<file path="src/rtl/mdu_pkg.sv">
// Shared definitions for the multiply/divide unit: function codes, FSM states
// and small operand helpers.
package mdu_pkg;

   localparam logic [5:0] FUNC_MTHI  = 6'h11;
   localparam logic [5:0] FUNC_MTLO  = 6'h13;
   localparam logic [5:0] FUNC_MULT  = 6'h18;
   localparam logic [5:0] FUNC_MULTU = 6'h19;
   localparam logic [5:0] FUNC_DIV   = 6'h1A;
   localparam logic [5:0] FUNC_DIVU  = 6'h1B;

   typedef enum logic [1:0] {IDLE, RUN, FIX, DONE} mdu_state_t;

   function automatic logic is_muldiv(input logic [5:0] f);
      return f inside {FUNC_MULT, FUNC_MULTU, FUNC_DIV, FUNC_DIVU};
   endfunction

   // Absolute value when treated as signed; 32'h8000_0000 maps to 2^31 unsigned.
   function automatic logic [31:0] magnitude(input logic [31:0] v, input logic sgn);
      return (sgn && v[31]) ? (32'd0 - v) : v;
   endfunction

endpackage

</file>
<file path="src/rtl/mdu_if.sv">
// Operand/control bus between the execute stage and the multiply/divide unit.
interface mdu_if;
   logic [31:0] A;
   logic [31:0] B;
   logic [5:0]  Func;
   logic        Start;
   logic        Flush;
   logic        Busy;
   logic        Done;
   logic [31:0] Hi;
   logic [31:0] Lo;

   modport master (output A, B, Func, Start, Flush, input Busy, Done, Hi, Lo);
   modport slave  (input A, B, Func, Start, Flush, output Busy, Done, Hi, Lo);
endinterface

</file>
<file path="src/rtl/mdu_datapath.sv">
// 64-bit accumulator/remainder shifter with a shared 33-bit add/subtract;
// one multiply or restoring-divide step per enabled cycle.
module mdu_datapath (
   input  logic        clk,
   input  logic        rst_n,
   input  logic        load,
   input  logic        step,
   input  logic        is_div,
   input  logic [31:0] load_val,
   input  logic [31:0] addend,
   output logic [63:0] acc
);

   logic [32:0] add_x;
   logic [32:0] add_y;
   logic [33:0] sum;
   logic [63:0] acc_next;

   // Divide subtracts from the remainder shifted left by one; sum[33] set means no borrow.
   always_comb begin
      add_x = is_div ? acc[63:31] : {1'b0, acc[63:32]};
      add_y = {1'b0, addend};
      sum   = {1'b0, add_x} + {1'b0, (is_div ? ~add_y : add_y)} + {33'd0, is_div};
      if (is_div)
         acc_next = sum[33] ? {sum[31:0], acc[30:0], 1'b1} : {acc[62:0], 1'b0};
      else
         acc_next = acc[0] ? {sum[32:0], acc[31:1]} : {1'b0, acc[63:1]};
   end

   always_ff @(posedge clk or negedge rst_n) begin
      if (!rst_n)
         acc <= '0;
      else if (load)
         acc <= {32'd0, load_val};
      else if (step)
         acc <= acc_next;
   end

endmodule

</file>
<file path="src/rtl/mdu.sv">
// Iterative MULT/MULTU/DIV/DIVU unit owning the architectural HI/LO registers.
module mdu
   import mdu_pkg::*;
(
   input  logic Clock,
   input  logic nReset,
   mdu_if.slave bus
);

   mdu_state_t  state, next_state;
   logic [4:0]  cnt;
   logic        load, step, wr_hilo, wr_hi, wr_lo;
   logic        op_div, neg_q, neg_r, div_zero;
   logic        a_sgn;
   logic [31:0] a_raw, a_mag, b_mag, hi_q, lo_q;
   logic [63:0] acc, prod;
   logic [31:0] quo, rem;

   // Signed variants are the even function codes.
   assign a_sgn = ~bus.Func[0];
   assign a_mag = magnitude(bus.A, a_sgn);

   mdu_datapath u_datapath (
      .clk      (Clock),
      .rst_n    (nReset),
      .load     (load),
      .step     (step),
      .is_div   (op_div),
      .load_val (a_mag),
      .addend   (b_mag),
      .acc      (acc)
   );

   always_ff @(posedge Clock or negedge nReset) begin
      if (!nReset)
         state <= IDLE;
      else
         state <= next_state;
   end

   always_comb begin
      next_state = state;
      load       = 1'b0;
      step       = 1'b0;
      wr_hilo    = 1'b0;
      wr_hi      = 1'b0;
      wr_lo      = 1'b0;
      case (state)
         IDLE: begin
            if (bus.Start && !bus.Flush) begin
               if (is_muldiv(bus.Func)) begin
                  load       = 1'b1;
                  next_state = RUN;
               end else if (bus.Func == FUNC_MTHI) begin
                  wr_hi = 1'b1;
               end else if (bus.Func == FUNC_MTLO) begin
                  wr_lo = 1'b1;
               end
            end
         end
         RUN: begin
            if (bus.Flush) begin
               next_state = IDLE;
            end else begin
               step = 1'b1;
               if (cnt == '0)
                  next_state = FIX;
            end
         end
         FIX: begin
            if (bus.Flush) begin
               next_state = IDLE;
            end else begin
               wr_hilo    = 1'b1;
               next_state = DONE;
            end
         end
         DONE: next_state = IDLE;
      endcase
   end

   always_comb begin
      prod = neg_q ? (64'd0 - acc) : acc;
      quo  = neg_q ? (32'd0 - acc[31:0]) : acc[31:0];
      rem  = neg_r ? (32'd0 - acc[63:32]) : acc[63:32];
   end

   always_ff @(posedge Clock or negedge nReset) begin
      if (!nReset) begin
         cnt      <= '0;
         op_div   <= 1'b0;
         neg_q    <= 1'b0;
         neg_r    <= 1'b0;
         div_zero <= 1'b0;
         a_raw    <= '0;
         b_mag    <= '0;
         hi_q     <= '0;
         lo_q     <= '0;
      end else begin
         if (load) begin
            cnt      <= 5'd31;
            op_div   <= bus.Func[1];
            neg_q    <= a_sgn & (bus.A[31] ^ bus.B[31]);
            neg_r    <= a_sgn & bus.A[31];
            div_zero <= (bus.B == '0);
            a_raw    <= bus.A;
            b_mag    <= magnitude(bus.B, a_sgn);
         end else if (step && cnt != '0) begin
            cnt <= cnt - 5'd1;
         end
         if (wr_hi)
            hi_q <= bus.A;
         if (wr_lo)
            lo_q <= bus.A;
         if (wr_hilo) begin
            if (!op_div) begin
               {hi_q, lo_q} <= prod;
            end else if (div_zero) begin
               hi_q <= a_raw;
               lo_q <= '1;
            end else begin
               hi_q <= rem;
               lo_q <= quo;
            end
         end
      end
   end

   assign bus.Busy = (state == RUN) || (state == FIX);
   assign bus.Done = (state == DONE);
   assign bus.Hi   = hi_q;
   assign bus.Lo   = lo_q;

endmodule

</file>
<file path="src/flat_wrapper.sv">
// flat-port wrapper written by rule: the top's interface ports become plain ports
module mdu_flat import mdu_pkg::*;
  (Clock, nReset, bus_A, bus_B, bus_Func, bus_Start, bus_Flush, bus_Busy, bus_Done, bus_Hi, bus_Lo);
  mdu_if bus_i ();
  input  logic Clock;
  input  logic nReset;
  input wire logic [$bits(bus_i.A)-1:0] bus_A;
  input wire logic [$bits(bus_i.B)-1:0] bus_B;
  input wire logic [$bits(bus_i.Func)-1:0] bus_Func;
  input wire logic [$bits(bus_i.Start)-1:0] bus_Start;
  input wire logic [$bits(bus_i.Flush)-1:0] bus_Flush;
  output wire logic [$bits(bus_i.Busy)-1:0] bus_Busy;
  output wire logic [$bits(bus_i.Done)-1:0] bus_Done;
  output wire logic [$bits(bus_i.Hi)-1:0] bus_Hi;
  output wire logic [$bits(bus_i.Lo)-1:0] bus_Lo;
  assign bus_i.A = bus_A;
  assign bus_i.B = bus_B;
  assign bus_i.Func = bus_Func;
  assign bus_i.Start = bus_Start;
  assign bus_i.Flush = bus_Flush;
  assign bus_Busy = bus_i.Busy;
  assign bus_Done = bus_i.Done;
  assign bus_Hi = bus_i.Hi;
  assign bus_Lo = bus_i.Lo;
  mdu u_core (.Clock(Clock), .nReset(nReset), .bus(bus_i));
endmodule
</file>
<file path="config.mk">
export PLATFORM = ihp-sg13g2
export DESIGN_NAME = mdu_flat
export DESIGN_NICKNAME = d
export VERILOG_FILES = /design/src/rtl/mdu_pkg.sv /design/src/rtl/mdu_if.sv /design/src/rtl/mdu_datapath.sv /design/src/rtl/mdu.sv /design/src/flat_wrapper.sv
export SDC_FILE = /design/constraint.sdc
export NUM_CORES = 1
export LEC_CHECK = 0
export BUFFER_PORTS_ARGS = -buffer_cell sg13g2_buf_2
export CAP_MARGIN = 10
export CELL_PAD_IN_SITES_DETAIL_PLACEMENT = 0
export CELL_PAD_IN_SITES_GLOBAL_PLACEMENT = 1
export CORE_MARGIN = 22
export CORE_UTILIZATION = 35
export DETAILED_ROUTE_END_ITERATION = 8
export PLACE_DENSITY = 0.62
export SLEW_MARGIN = 30
export SYNTH_ARGS = -nofsm -noshare
export SYNTH_HDL_FRONTEND = slang
export SYNTH_SLANG_ARGS = --single-unit
</file>
<file path="constraint.sdc">
create_clock -name Clock -period 2.3 [get_ports Clock]
set_input_delay 0.23 -clock Clock [delete_from_list [all_inputs] [get_ports Clock]]
set_output_delay 0.23 -clock Clock [all_outputs]
set_load 0.02 [all_outputs]
</file>
* Word-level counts from Yosys, hierarchy flattened
Index checks and enable logic that the tools add are counted.
** Operators by class
- Add/sub/neg operators :: 8
- Equal/unequal tests :: 12
- Multiplexer cells :: 43
- Bitwise gates (word level) :: 5
- Reduce and logical (&&, ||, !) cells :: 16
** Operator list (count)
- 32-bit 2-to-1 mux :: 12
- 64-bit 2-to-1 mux :: 6
- 1-bit by 32-bit subtractor with 32-bit output (first input constant) :: 4
- 33-bit 2-to-1 mux :: 2
- 1-bit by 64-bit subtractor with 64-bit output (first input constant) :: 1
- 6-bit by 5-bit == test with 1-bit output (second input constant) :: 6
- 33-bit by 33-bit adder with 34-bit output :: 1
- 34-bit by 1-bit adder with 34-bit output :: 1
- 32-bit NOT with 33-bit output :: 1
- 32-bit logical NOT :: 1
- 1-bit 2-to-1 mux :: 15
- 2-bit 2-to-1 mux :: 5
- 5-bit 2-to-1 mux :: 2
- 2-bit case mux with 4 select lines :: 1
- 2-bit nonzero test :: 4
- 5-bit logical NOT :: 1
- 5-bit nonzero test :: 1
- 5-bit by 1-bit subtractor with 5-bit output (second input constant) :: 1
- 2-bit == test (second input constant) :: 2
- 1-bit logical AND :: 4
- 2-bit by 1-bit inequality test with 1-bit output (second input constant) :: 2
- 4-bit nonzero test :: 1
- 3-bit by 2-bit inequality test with 1-bit output (second input constant) :: 1
- 3-bit AND reduction :: 1
- other kinds (7) :: 8
** Storage, ports and cells
- Bits in registers :: 203
- Input bits :: 74

* Depth between registers and ports, before layout
Gate-level depths: netlist (run 1).
- Depth after elaboration :: 8
- Gate-level depth with buffers :: 18
- Depth with buffers taken out :: 12

* Hierarchy
Synthesis (run 1) repeated with hierarchy kept, for this count alone.
** Second synthesis, totals
- Cells, all modules :: 2464
- Area, all modules :: 32357.0 um^2
** Modules (own cells, without submodules)
- mdu :: times used 1, cells an instance 1230, area an instance 18020.7 um^2, seq. area each 6809.4 um^2
- mdu_datapath :: times used 1, cells an instance 1234, area an instance 14336.4 um^2, seq. area each 3135.3 um^2

* Least setup slack after synthesis (run 1)
OpenSTA, ideal clock, no wires.
- Kind :: reg2reg
- Start :: reg u_core.u_datapath.acc[1]
- End :: reg u_core.hi_q[26], in the netlist u_core.bus.Hi[26]
- Setup time :: 0.122 ns
- Arrival time :: 2.250 ns
- Setup slack :: -0.072 ns
- Stages on the path, launching flop included :: 19
- Path buffers :: 6
- Clock period less this slack :: 2.372 ns
- Path through :: dfrbpq_1 buf_4 or4_1 buf_4 nor4_2 nand3b_1 or3_1 or4_1 buf_4 or4_1 buf_4 or3_1 buf_4 or2_1 buf_4 o21ai_1 xnor2_1 o21ai_1 mux2_1
** On the way
- Longest elaborated chain between the ends :: 4
** Ends and longest elaborated chain
- start, declared :: RTL line mdu_datapath.sv:11 : output logic [63:0] acc
- start signal, assigned :: RTL line mdu_datapath.sv:34 : acc <= {32'd0, load_val};
- start signal, assigned :: RTL line mdu_datapath.sv:36 : acc <= acc_next;
- 1-bit by 64-bit subtractor with 64-bit output :: RTL line mdu.sv:83 : prod = neg_q ? (64'd0 - acc) : acc;
- 64-bit 2-to-1 mux :: RTL line mdu.sv:83
- 32-bit 2-to-1 mux :: RTL line mdu.sv:116 : if (!op_div) begin
- 32-bit 2-to-1 mux :: RTL line mdu.sv:115 : if (wr_hilo) begin
- end signal, assigned :: RTL line mdu.sv:117 : {hi_q, lo_q} <= prod;
- end signal, assigned :: RTL line mdu.sv:119 : hi_q <= a_raw;
- end signal, assigned :: RTL line mdu.sv:122 : hi_q <= rem;
- end, declared :: RTL line mdu.sv:15 : logic [31:0] a_raw, a_mag, b_mag, hi_q, lo_q;
No other way between the ends.
A chain may end at the register's enable or synchronous reset.

* Worst setup path in the final report (run 1)
- Start :: reg u_core.op_div
- End :: reg u_core.u_datapath.acc[57]
** On the way
- Longest elaborated chain between the ends :: 7
** Ends and longest elaborated chain
- start, declared :: RTL line mdu.sv:13 : logic op_div, neg_q, neg_r, div_zero;
- start signal, assigned :: RTL line mdu.sv:102 : op_div <= bus.Func[1];
- 33-bit 2-to-1 mux, on equally long branches :: RTL line mdu_datapath.sv:21, mdu_datapath.sv:23
- 33-bit by 33-bit adder with 34-bit output :: RTL line mdu_datapath.sv:23 : sum = {1'b0, add_x} + {1'b0, (is_div ? ~add_y : add_y)} + {33'd0, is_div};
- 34-bit by 1-bit adder with 34-bit output :: RTL line mdu_datapath.sv:23
- 64-bit 2-to-1 mux, on equally long branches :: RTL line mdu_datapath.sv:27, mdu_datapath.sv:25
- 64-bit 2-to-1 mux (*) :: RTL line mdu_datapath.sv:24 : if (is_div)
- 64-bit 2-to-1 mux (*) :: RTL line mdu_datapath.sv:35 : else if (step)
- 64-bit 2-to-1 mux (*) :: RTL line mdu_datapath.sv:33 : else if (load)
Mark *: on every way between the ends. The rest lies on a longest branch, timed or not. The select of a mux whose other input is x is not followed.

==> impl_metrics.csv, run 1 <==
group,metric,value,unit
run_status,status,"finished with violations",
run_status,violations,"negative setup slack",
worst_setup_path,cp.required,2.45,ns
worst_setup_path,crit_arrival,2.55,ns
placed_design,placed_cells,2779,
die,taps,0,
placed_design,routabilityCongestion,0.525,
worst_setup_path,r2r-start,"u_core.op_div",
final_layout,antenna_cells,0,
synth,yosys_warnings,1,
global_routing,grt_pass1_wl,125000,µm
clocking,numCtsBuffers,31,
timing,maxSlewHeadroom,80.5,%
timing,worstMarginPinSlew,0.488,ns
hold_path,hold_path_end,"u_core.b_mag[10]",
worst_setup_path,end_kind,"register",
final_layout,area_growth,16.3,%
global_routing,grt_overflow_total,0,
final_layout,final_core_util,40.9,%
timing,finalCritPeriodShare,105,%
die,dieArea,121000,µm²
drt,drt_iter0_drc,849,
final_layout,drive_above_1_share,12.4,%
global_routing,grt_max_degree,9,
drt,drt_first_pass_iters,4,
synth,synth_nets,2544,
hold_path,min-delay-start,"bus_B[10]",
timing,finalSetupViolations,25,
timing,grt_setup_unrepaired,"yes",
drt,ant_nets,0,
power_and_ir_drop,power.leakage,3570,nW
clocking,holdBufCountCts,0,
worst_setup_path,r2r_slack,-0.11,ns
timing,setup_tns,-1.28,ns
worst_setup_path,rr_endpoint,"u_core.u_datapath.acc[57]",
run,max_cap_viol_count,0,
worst_setup_path,rr_worst_depth,16,
clocking,clk_pin_slew,0.03,ns
timing,fin_skew,0.00935,ns
placed_design,io_buffers,139,
clocking,cts_root_buffer,"buf_16",
synth,synth_area,32200,µm²
synth,yosysSeqAreaShare,30.9,%
timing,period_minus_slack,2.41,ns
final_layout,fin_cells,2841,
drt,routed_wl,84200,µm
drt,vias,17800,
drt,wl_per_cell,29.7,µm
synth,synthCells,2470,
timing,drv_slew,0,
worst_setup_path,timing_worst_setup_path_type,"reg -> reg",
synth,ys_ff_latch,203,
worst_setup_path,cp-start-kind,"register",
timing,hold_violations,0,
die,rows,80,
timing,finalWorstSetupSlack,-0.107,ns
worst_setup_path,critical_path.startpoint,"u_core.op_div",
hold_path,min_path_cells,3,
global_routing,grt_pass1_vias,17500,
die,die_w,347,µm
global_routing,antenna_found_initial,1,
clocking,clock_sinks,203,
final_layout,fillers,5920,
hold_path,holdCritPathClass,"in -> reg",
power_and_ir_drop,power_density,599,nW/µm²
final_layout,fin_nets,2914,
die,start_util,35.1,%
die,coreArea,91600,µm²
global_routing,grt_use_total,8.83,%
worst_setup_path,critical_path.max_fanout,8,
timing,drv_fanout,0,
die,fp.dieH,347,µm
synth,synthDistinctLibCells,34,
clocking,cts-htree-levels,2,
clocking,cts_tree,"done",
clocking,cts_buffer_depth,3,
placed_design,hpwl,68700,µm
timing,timing.fmax,415,MHz
drt,via_per_inst,6.27,
clocking,clock_latency,0.27,ns
synth,syn_avg_cell_area,13.0,µm²
drt,remaining_drc_errors,0,
power_and_ir_drop,ir_worst_vdd,7720,µV
die,ios,140,
==> registers in the layout, summed over array words and instances, names as in the netlist <==
name,count
u_core.b_mag,32
u_core.neg_r,1
u_core.a_raw,32
u_core.u_datapath.acc,64
u_core.op_div,1
u_core.state,2
u_core.cnt,5
u_core.neg_q,1
u_core.bus.Lo,32
u_core.div_zero,1
u_core.bus.Hi,32
==> Yosys cell counts, drive strengths merged <==
master  instances  area, µm²
a21o           29        368
a21oi         190       1720
a221oi         55        798
a22oi          79        857
and2           55        499
and3           16        203
and4            5       72.6
buf           339       2750
dfrbpq        203       9940
inv            68        372
mux2           88       1600
nand2         271       1970
nand2b        119       1090
nand3          47        426
nand3b         13        165
nand4          14        152
nor2          152       1110
nor2b          53        481
nor3           55        521
nor4           21        316
o21ai         319       2890
or2            29        263
or3            14        178
or4             8        116
xnor2         149       2160
xor2           79       1150
==> kinds of logic (layout without fill, tap and decap cells) <==
kind of cell    count (synthesis)  after routing  synth area share [%]
buf+inv                       407            778                  9.72
xor+xnor                      228            228                  10.3
compound gates                672            672                  20.6
simple gates                  872            872                  23.5
mux                            88             88                  4.96
flops                         203            203                  30.9
==> layout by cell type, fill, tap and decap left out, types with 55 or more instances in the layout <==
| cell type | n |
|---|---|
| a21oi_1 | 182 |
| a221oi_1 | 55 |
| a22oi_1 | 79 |
| buf_1 | 424 |
| buf_2 | 201 |
| dfrbpq_1 | 202 |
| inv_1 | 67 |
| mux2_1 | 88 |
| nand2_1 | 262 |
| nand2b_1 | 117 |
| nor2_1 | 132 |
| o21ai_1 | 319 |
| xnor2_1 | 149 |
| xor2_1 | 79 |
==> metrics by stage <==
| stage | area (µm²) | worst slack (ns) | hold WS (ns) | power [mW] |
|---|---|---|---|---|
| 2_1_floorplan | 32200 | -0.0437 | 0.260 | 15.1 |
| 3_3_place_gp | 35100 | -0.283 | 0.278 | 18.4 |
| 3_5_place_dp | 35100 | -0.244 | 0.289 | 18.5 |
| 4_1_cts | 36800 | -0.0575 | 0.150 | 22.0 |
| 5_1_grt | 37400 | -0.271 | 0.166 | 23.9 |
| 6_report | 37400 | -0.107 | 0.192 | 22.4 |
==> what timing repair did <==
action | CTS | global route
setup endpoints to repair | 44 | 69
cloned | 0 | 0
hold endpoints to repair | 0 | 0
setup buffers | 9 | 21
pin swaps | 16 | 66
resized for setup | 9 | 76
==> power breakdown <==
group          internal [mW]  switching, mW
sequential              6.71          0.934
clock                   2.15           1.13
combinational           5.31           6.20
total                   14.2           8.26
==> layer usage <==
metal	GRT usage [%]	wire (µm)	vias to the layer above
Metal5	0	0	-
Metal4	0.126	2630	0
Metal3	14.8	38900	443
Metal2	20.9	42700	8151
Metal1	-	-	9219
==> worst max path at each step <==
stage,cells after the start,to,slack (ns)
finish,16,u_core.u_datapath.acc[57],-0.11
CTS,17,u_core.u_datapath.acc[52],-0.06
detailed placement,14,u_core.div_zero,-0.24
floorplan,18,u_core.bus.Hi[26],-0.04
global route,17,u_core.u_datapath.acc[48],-0.27
global placement,14,u_core.div_zero,-0.28
==> layout make-up <==
class / instances / area [µm²] / area share [%]
Sequential cell: 203 / 9950 / 26.6
Timing Repair Buffer: 676 / 6200 / 16.6
Clock buffer: 34 / 1540 / 4.12
Inverter: 68 / 372 / 0.994
Multi-Input combinational cell: 1860 / 19400 / 51.8
==> worst max-delay path, cell delays in order, from the launching register on <==
cell,delay (ns)
dfrbpq_2,0.19
buf_8,0.09
buf_8,0.08
nand2b_1,0.09
a21o_1,0.13
a221oi_1,0.23
and3_2,0.24
and4_1,0.17
a22oi_1,0.08
a221oi_1,0.22
or3_1,0.14
and2_2,0.12
buf_1,0.09
buf_8,0.09
mux2_1,0.15
o21ai_1,0.09
a21o_1,0.08
(Power assumes the default switching activity.)
==> run 2: changes to the inputs <==
--- a/config.mk
+++ b/config.mk
@@ -13,6 +13,7 @@
 export CORE_UTILIZATION = 35
 export DETAILED_ROUTE_END_ITERATION = 8
 export PLACE_DENSITY = 0.62
+export RECOVER_POWER = 50
 export SLEW_MARGIN = 30
 export SYNTH_ARGS = -nofsm -noshare
 export SYNTH_HDL_FRONTEND = slang
==> impl_metrics.csv, run 2 (synthesized netlist as in run 1, its figures left out) <==
group,metric,value,unit
timing,finalWorstSetupSlack,-0.104,ns
final_layout,fillers,5945,
clocking,holdBufCountCts,0,
hold_path,hold_path_end,"u_core.b_mag[10]",
drt,vias,17800,
clocking,cts_tree,"done",
worst_setup_path,timing_worst_setup_path_type,"reg -> reg",
run_status,violations,"negative setup slack",
worst_setup_path,crit_arrival,2.55,ns
global_routing,grt_max_degree,9,
drt,routed_wl,84000,µm
worst_setup_path,critical_path.max_fanout,8,
worst_setup_path,cp.required,2.45,ns
drt,ant_nets,0,
power_and_ir_drop,power_density,598,nW/µm²
drt,wl_per_cell,29.6,µm
worst_setup_path,rr_worst_depth,17,
die,rows,80,
timing,hold_violations,0,
drt,remaining_drc_errors,0,
die,dieArea,121000,µm²
timing,finalSetupViolations,25,
die,start_util,35.1,%
global_routing,grt_pass1_vias,17500,
drt,via_per_inst,6.26,
timing,whs,0.194,ns
timing,drv_fanout,0,
die,die_w,347,µm
global_routing,grt_pass1_wl,125000,µm
timing,setup_tns,-1.24,ns
final_layout,layout_commonest_cell,"buf_1",
placed_design,place_area,35100,µm²
power_and_ir_drop,power.leakage,3570,nW
die,taps,0,
die,fp.dieH,347,µm
timing,worstMarginPinSlew,0.457,ns
worst_setup_path,r2r_slack,-0.10,ns
power_and_ir_drop,ir_worst_vdd,7570,µV
clocking,cts_buffer_depth,3,
timing,maxSlewHeadroom,81.8,%
drt,drt_iter0_drc,910,
hold_path,min-delay-start,"bus_B[10]",
final_layout,antenna_cells,0,
placed_design,io_buffers,139,
final_layout,drive_above_1_share,10.2,%
placed_design,hpwl,68700,µm
clocking,clock_latency,0.27,ns
run_status,status,"finished with violations",
worst_setup_path,rr_endpoint,"u_core.u_datapath.acc[57]",
timing,finalCritPeriodShare,105,%
final_layout,area_growth,15.9,%
placed_design,routabilityCongestion,0.525,
worst_setup_path,r2r-start,"u_core.op_div",
clocking,cts-htree-levels,2,
final_layout,largest_register,"u_core.u_datapath.acc",
worst_setup_path,cp-start-kind,"register",
die,coreArea,91600,µm²
die,ios,140,
final_layout,fin_nets,2914,
placed_design,place_ws,-0.244,ns
clocking,cts_root_buffer,"buf_16",
timing,grt_setup_unrepaired,"yes",
global_routing,grt_overflow_total,0,
worst_setup_path,end_kind,"register",
hold_path,holdCritPathClass,"in -> reg",
hold_path,min_path_cells,3,
clocking,numCtsBuffers,31,
global_routing,grt_use_total,8.83,%
clocking,clk_pin_slew,0.03,ns
drt,drt_first_pass_iters,5,
global_routing,antenna_found_initial,1,
clocking,clock_sinks,203,
final_layout,fin_area,37300,µm²
timing,drv_slew,0,
timing,fin_skew,0.00900,ns
timing,period_minus_slack,2.40,ns
final_layout,layout_common_cells,"buf_1 (488), o21ai_1 (319), nand2_1 (262)",
timing,timing.fmax,416,MHz
run,max_cap_viol_count,0,
final_layout,largest_reg_flops,64,
## run 2: how the worst max path moves through the flow
stage / from / to / slack (ns) / cells past startpoint
detailed placement: bus_B[1] / u_core.div_zero / -0.24 / 14
global placement: bus_B[1] / u_core.div_zero / -0.28 / 14
floorplan: u_core.u_datapath.acc[1] / u_core.bus.Hi[26] / -0.04 / 18
global route: u_core.op_div / u_core.u_datapath.acc[48] / -0.27 / 17
finish: u_core.op_div / u_core.u_datapath.acc[57] / -0.10 / 17
CTS: u_core.op_div / u_core.u_datapath.acc[52] / -0.06 / 17
## run 2: area by class of cell
cell class / count / area, µm² / area share (%)
Multi-Input combinational cell: 1860 / 19400 / 51.9
Sequential cell: 203 / 9950 / 26.7
Timing Repair Buffer: 676 / 6070 / 16.3
Clock buffer: 34 / 1540 / 4.13
Inverter: 68 / 372 / 0.997
## run 2: per-stage QoR
stage / util (%) / cells / total power, mW
after floorplan: - / 2470 / 15.1
after global placement: 38.3 / 2779 / 18.4
after detailed placement: 38.3 / 2779 / 18.5
after CTS: 40.1 / 2822 / 22.0
after global routing: 40.7 / 2841 / 23.8
final: 40.7 / 2841 / 22.3
## run 2: worst max-delay path, stage by stage (launching register included)
cell,delay (ns)
dfrbpq_2,0.19
buf_8,0.09
buf_16,0.08
nand2b_1,0.10
and3_1,0.11
nor4_2,0.18
nand4_1,0.17
o21ai_1,0.18
buf_8,0.13
a22oi_1,0.07
a221oi_1,0.22
or3_1,0.14
and2_2,0.12
buf_1,0.09
buf_8,0.09
mux2_1,0.15
o21ai_1,0.09
a21o_1,0.08
## run 2: repair_timing
item | in CTS | in global routing
gates cloned | 0 | 0
setup buffers | 9 | 21
endpoints found under the setup margin | 44 | 69
pin swaps | 16 | 66
gates resized for setup | 9 | 76
## run 2: power by group
group | internal [mW] | switching, mW
Clock | 2.15 | 1.13
Combinational | 5.21 | 6.19
Sequential | 6.71 | 0.923
Total | 14.1 | 8.24
## run 2: metal layers
layer	up-vias	track usage, %	wire length, µm
Metal4	0	0.126	2430
Metal2	8138	20.9	42700
Metal1	9217	-	-
Metal3	423	14.8	38900
Metal5	-	0	0
==> run 3: changes to the inputs <==
--- a/config.mk
+++ b/config.mk
@@ -12,7 +12,7 @@
 export CORE_MARGIN = 22
 export CORE_UTILIZATION = 35
 export DETAILED_ROUTE_END_ITERATION = 8
-export PLACE_DENSITY = 0.62
+export PLACE_DENSITY = 0.6
 export RECOVER_POWER = 50
 export SLEW_MARGIN = 30
 export SYNTH_ARGS = -nofsm -noshare
==> constraint.sdc (replaced) <==
create_clock -name Clock -period 2.5 [get_ports Clock]
set_input_delay 0.25 -clock Clock [delete_from_list [all_inputs] [get_ports Clock]]
set_output_delay 0.25 -clock Clock [all_outputs]
set_load 0.02 [all_outputs]
==> impl_metrics.csv, run 3 (synthesized netlist as in run 1, its figures left out) <==
group,metric,value,unit
clocking,cts_tree,"done",
global_routing,antenna_found_initial,0,
placed_design,place_ws,-0.0658,ns
clocking,cts_buffer_depth,3,
final_layout,final_core_util,39.0,%
final_layout,antenna_cells,0,
worst_setup_path,r2r_slack,0.16,ns
die,start_util,35.1,%
timing,whs,0.209,ns
final_layout,largest_reg_flops,64,
die,coreArea,91600,µm²
worst_setup_path,rr_endpoint,"u_core.u_datapath.acc[57]",
drt,routed_wl,84100,µm
clocking,clock_latency,0.27,ns
global_routing,grt_max_degree,9,
global_routing,grt_pass1_vias,17600,
drt,drt_iter0_drc,899,
drt,ant_nets,0,
final_layout,drive_above_1_share,7.60,%
timing,timing.fmax,428,MHz
worst_setup_path,critical_path.max_fanout,7,
worst_setup_path,worst-path-buf-inv,4,
final_layout,fin_cells,2736,
timing,fin_skew,0.0146,ns
timing,finalWorstSetupSlack,0.162,ns
placed_design,hpwl,69400,µm
placed_design,placed_cells,2692,
drt,wl_per_cell,30.7,µm
run,max_cap_viol_count,0,
worst_setup_path,r2r-start,"u_core.op_div",
placed_design,io_buffers,139,
hold_path,holdCritPathClass,"in -> reg",
worst_setup_path,timing_worst_setup_path_type,"reg -> reg",
worst_setup_path,end_kind,"register",
timing,drv_fanout,0,
power_and_ir_drop,power.internal,12.5,mW
global_routing,grt_pass1_wl,126000,µm
drt,drt_first_pass_iters,5,
power_and_ir_drop,clockPowerShare,15.4,%
power_and_ir_drop,power_density,557,nW/µm²
final_layout,fillers,6074,
power_and_ir_drop,combPwrFrac,49.0,%
placed_design,routabilityCongestion,0.515,
power_and_ir_drop,p_sw_share,37.3,%
drt,via_per_inst,6.40,
worst_setup_path,rr_worst_depth,16,
timing,drv_slew,0,
drt,wl_metal2,43200,µm
timing,finalCritPeriodShare,93.5,%
timing,worstMarginPinSlew,0.633,ns
power_and_ir_drop,seqPwrFrac,35.6,%
run_status,status,"complete, no violations",
timing,maxSlewHeadroom,74.7,%
clocking,clock_sinks,203,
clocking,clk_pin_slew,0.03,ns
power_and_ir_drop,power.leakage,3630,nW
hold_path,min_path_cells,3,
worst_setup_path,cp_top_family,"simple AND/OR/NAND/NOR gates",
clocking,numCtsBuffers,31,
drt,route.metal3.wl,39300,µm
final_layout,fin_nets,2809,
power_and_ir_drop,p_switching,7.43,mW
worst_setup_path,cp_slowest_stage_delay,0.24,ns
worst_setup_path,crit_chain,"buf_8 -> buf_2 -> buf_4 -> nand2b_1 -> a21o_1 -> a22oi_1 -> and3_1 -> and4_1 -> a22oi_1 -> a221oi_1 -> or3_1 -> and2_2 -> buf_4 -> mux2_1 -> o21ai_1 -> a21o_1",
drt,remaining_drc_errors,0,
worst_setup_path,cp-start-kind,"register",
worst_setup_path,cpMaxStageDelayCell,"dfrbpq_2",
timing,finalSetupViolations,0,
clocking,cts_root_buffer,"buf_16",
worst_setup_path,crit_arrival,2.49,ns
hold_path,min-delay-start,"bus_B[28]",
timing,hold_violations,0,
die,ios,140,
clocking,cts-htree-levels,2,
final_layout,largest_register,"u_core.u_datapath.acc",
global_routing,grt_use_total,8.91,%
worst_setup_path,cp.required,2.65,ns
power_and_ir_drop,ir_worst_vdd,8100,µV
final_layout,area_growth,11.1,%
die,dieArea,121000,µm²
die,taps,0,
die,die_w,347,µm
hold_path,hold_path_end,"u_core.b_mag[28]",
drt,vias,17500,
timing,setup_tns,0,ns
final_layout,layout_common_cells,"buf_1 (427), o21ai_1 (319), nand2_1 (269)",
final_layout,layout_commonest_cell,"buf_1",
die,rows,80,
drt,wl_metal4,1700,µm
die,fp.dieH,347,µm
timing,period_minus_slack,2.34,ns
global_routing,grt_overflow_total,0,
[run 3: cell count changes in the layout (fill, tap and decap cells not counted), moves of 7 or more]
cell | previous run | this run
buf_1 | 488 | 427
buf_2 | 138 | 116
nor2_1 | 132 | 149
nor2_2 | 20 | 3
buf_8 | 30 | 18
buf_16 | 43 | 34
a21oi_1 | 182 | 189
a21oi_2 | 8 | 1
nand2_1 | 262 | 269
nand2_2 | 9 | 2
[run 3: area by class of cell]
cell class / instances / area, µm² / area share, %
multi-input cells: 1860 / 19200 / 53.6
flip-flops and latches: 203 / 9950 / 27.8
repair buffers: 571 / 4720 / 13.2
clock buffers: 34 / 1540 / 4.31
inverters: 68 / 372 / 1.04
[run 3: routing by layer]
| layer | part of all wire (%) | GRT usage [%] |
|---|---|---|
| Metal5 | 0 | 0 |
| Metal4 | 2.0 | 0.0105 |
| Metal3 | 47 | 15.1 |
| Metal2 | 51 | 21.1 |
[run 3: metrics by stage]
| step | total power, mW | cell area [µm²] |
|---|---|---|
| finish | 19.9 | 35700 |
| global route | 21.2 | 35700 |
| CTS | 19.8 | 35600 |
| detailed placement | 16.7 | 34100 |
| global placement | 16.7 | 34100 |
| floorplan | 13.9 | 32200 |
[run 3: power groups by stage]
stage               combinational, mW  sequential (mW)  clock [mW]
finish                           9.75             7.08        3.07
global route                     10.8             7.24        3.21
CTS                              9.65             7.10        3.09
detailed placement               9.61             7.13           0
global placement                 9.54             7.11           0
floorplan                        7.21             6.71           0
[run 3: how the worst max path moves through the flow]
stage	depth (start not counted)	slack, ns	from	endpoint
global route	17	-0.01	u_core.op_div	u_core.u_datapath.acc[57]
detailed placement	14	-0.07	bus_B[1]	u_core.div_zero
global placement	14	-0.09	bus_B[1]	u_core.div_zero
finish	16	0.16	u_core.op_div	u_core.u_datapath.acc[57]
CTS	18	0.02	u_core.op_div	u_core.u_datapath.acc[38]
floorplan	18	0.13	u_core.u_datapath.acc[1]	u_core.bus.Hi[26]
[run 3: timing repair]
item / in CTS / in global routing
endpoints found under the hold margin: 0 / 0
resized for setup: 1 / 30
hold buffers: 0 / 0
endpoints found under the setup margin: 1 / 50
setup buffers: 0 / 11
pin swaps: 0 / 19
[run 3: worst min-delay path, delay by kind of cell]
kind                   cells  cell delay, ns
XOR/XNOR                   1            0.08
buffers and inverters      1            0.06
AO/OA/AOI/OAI              1            0.05
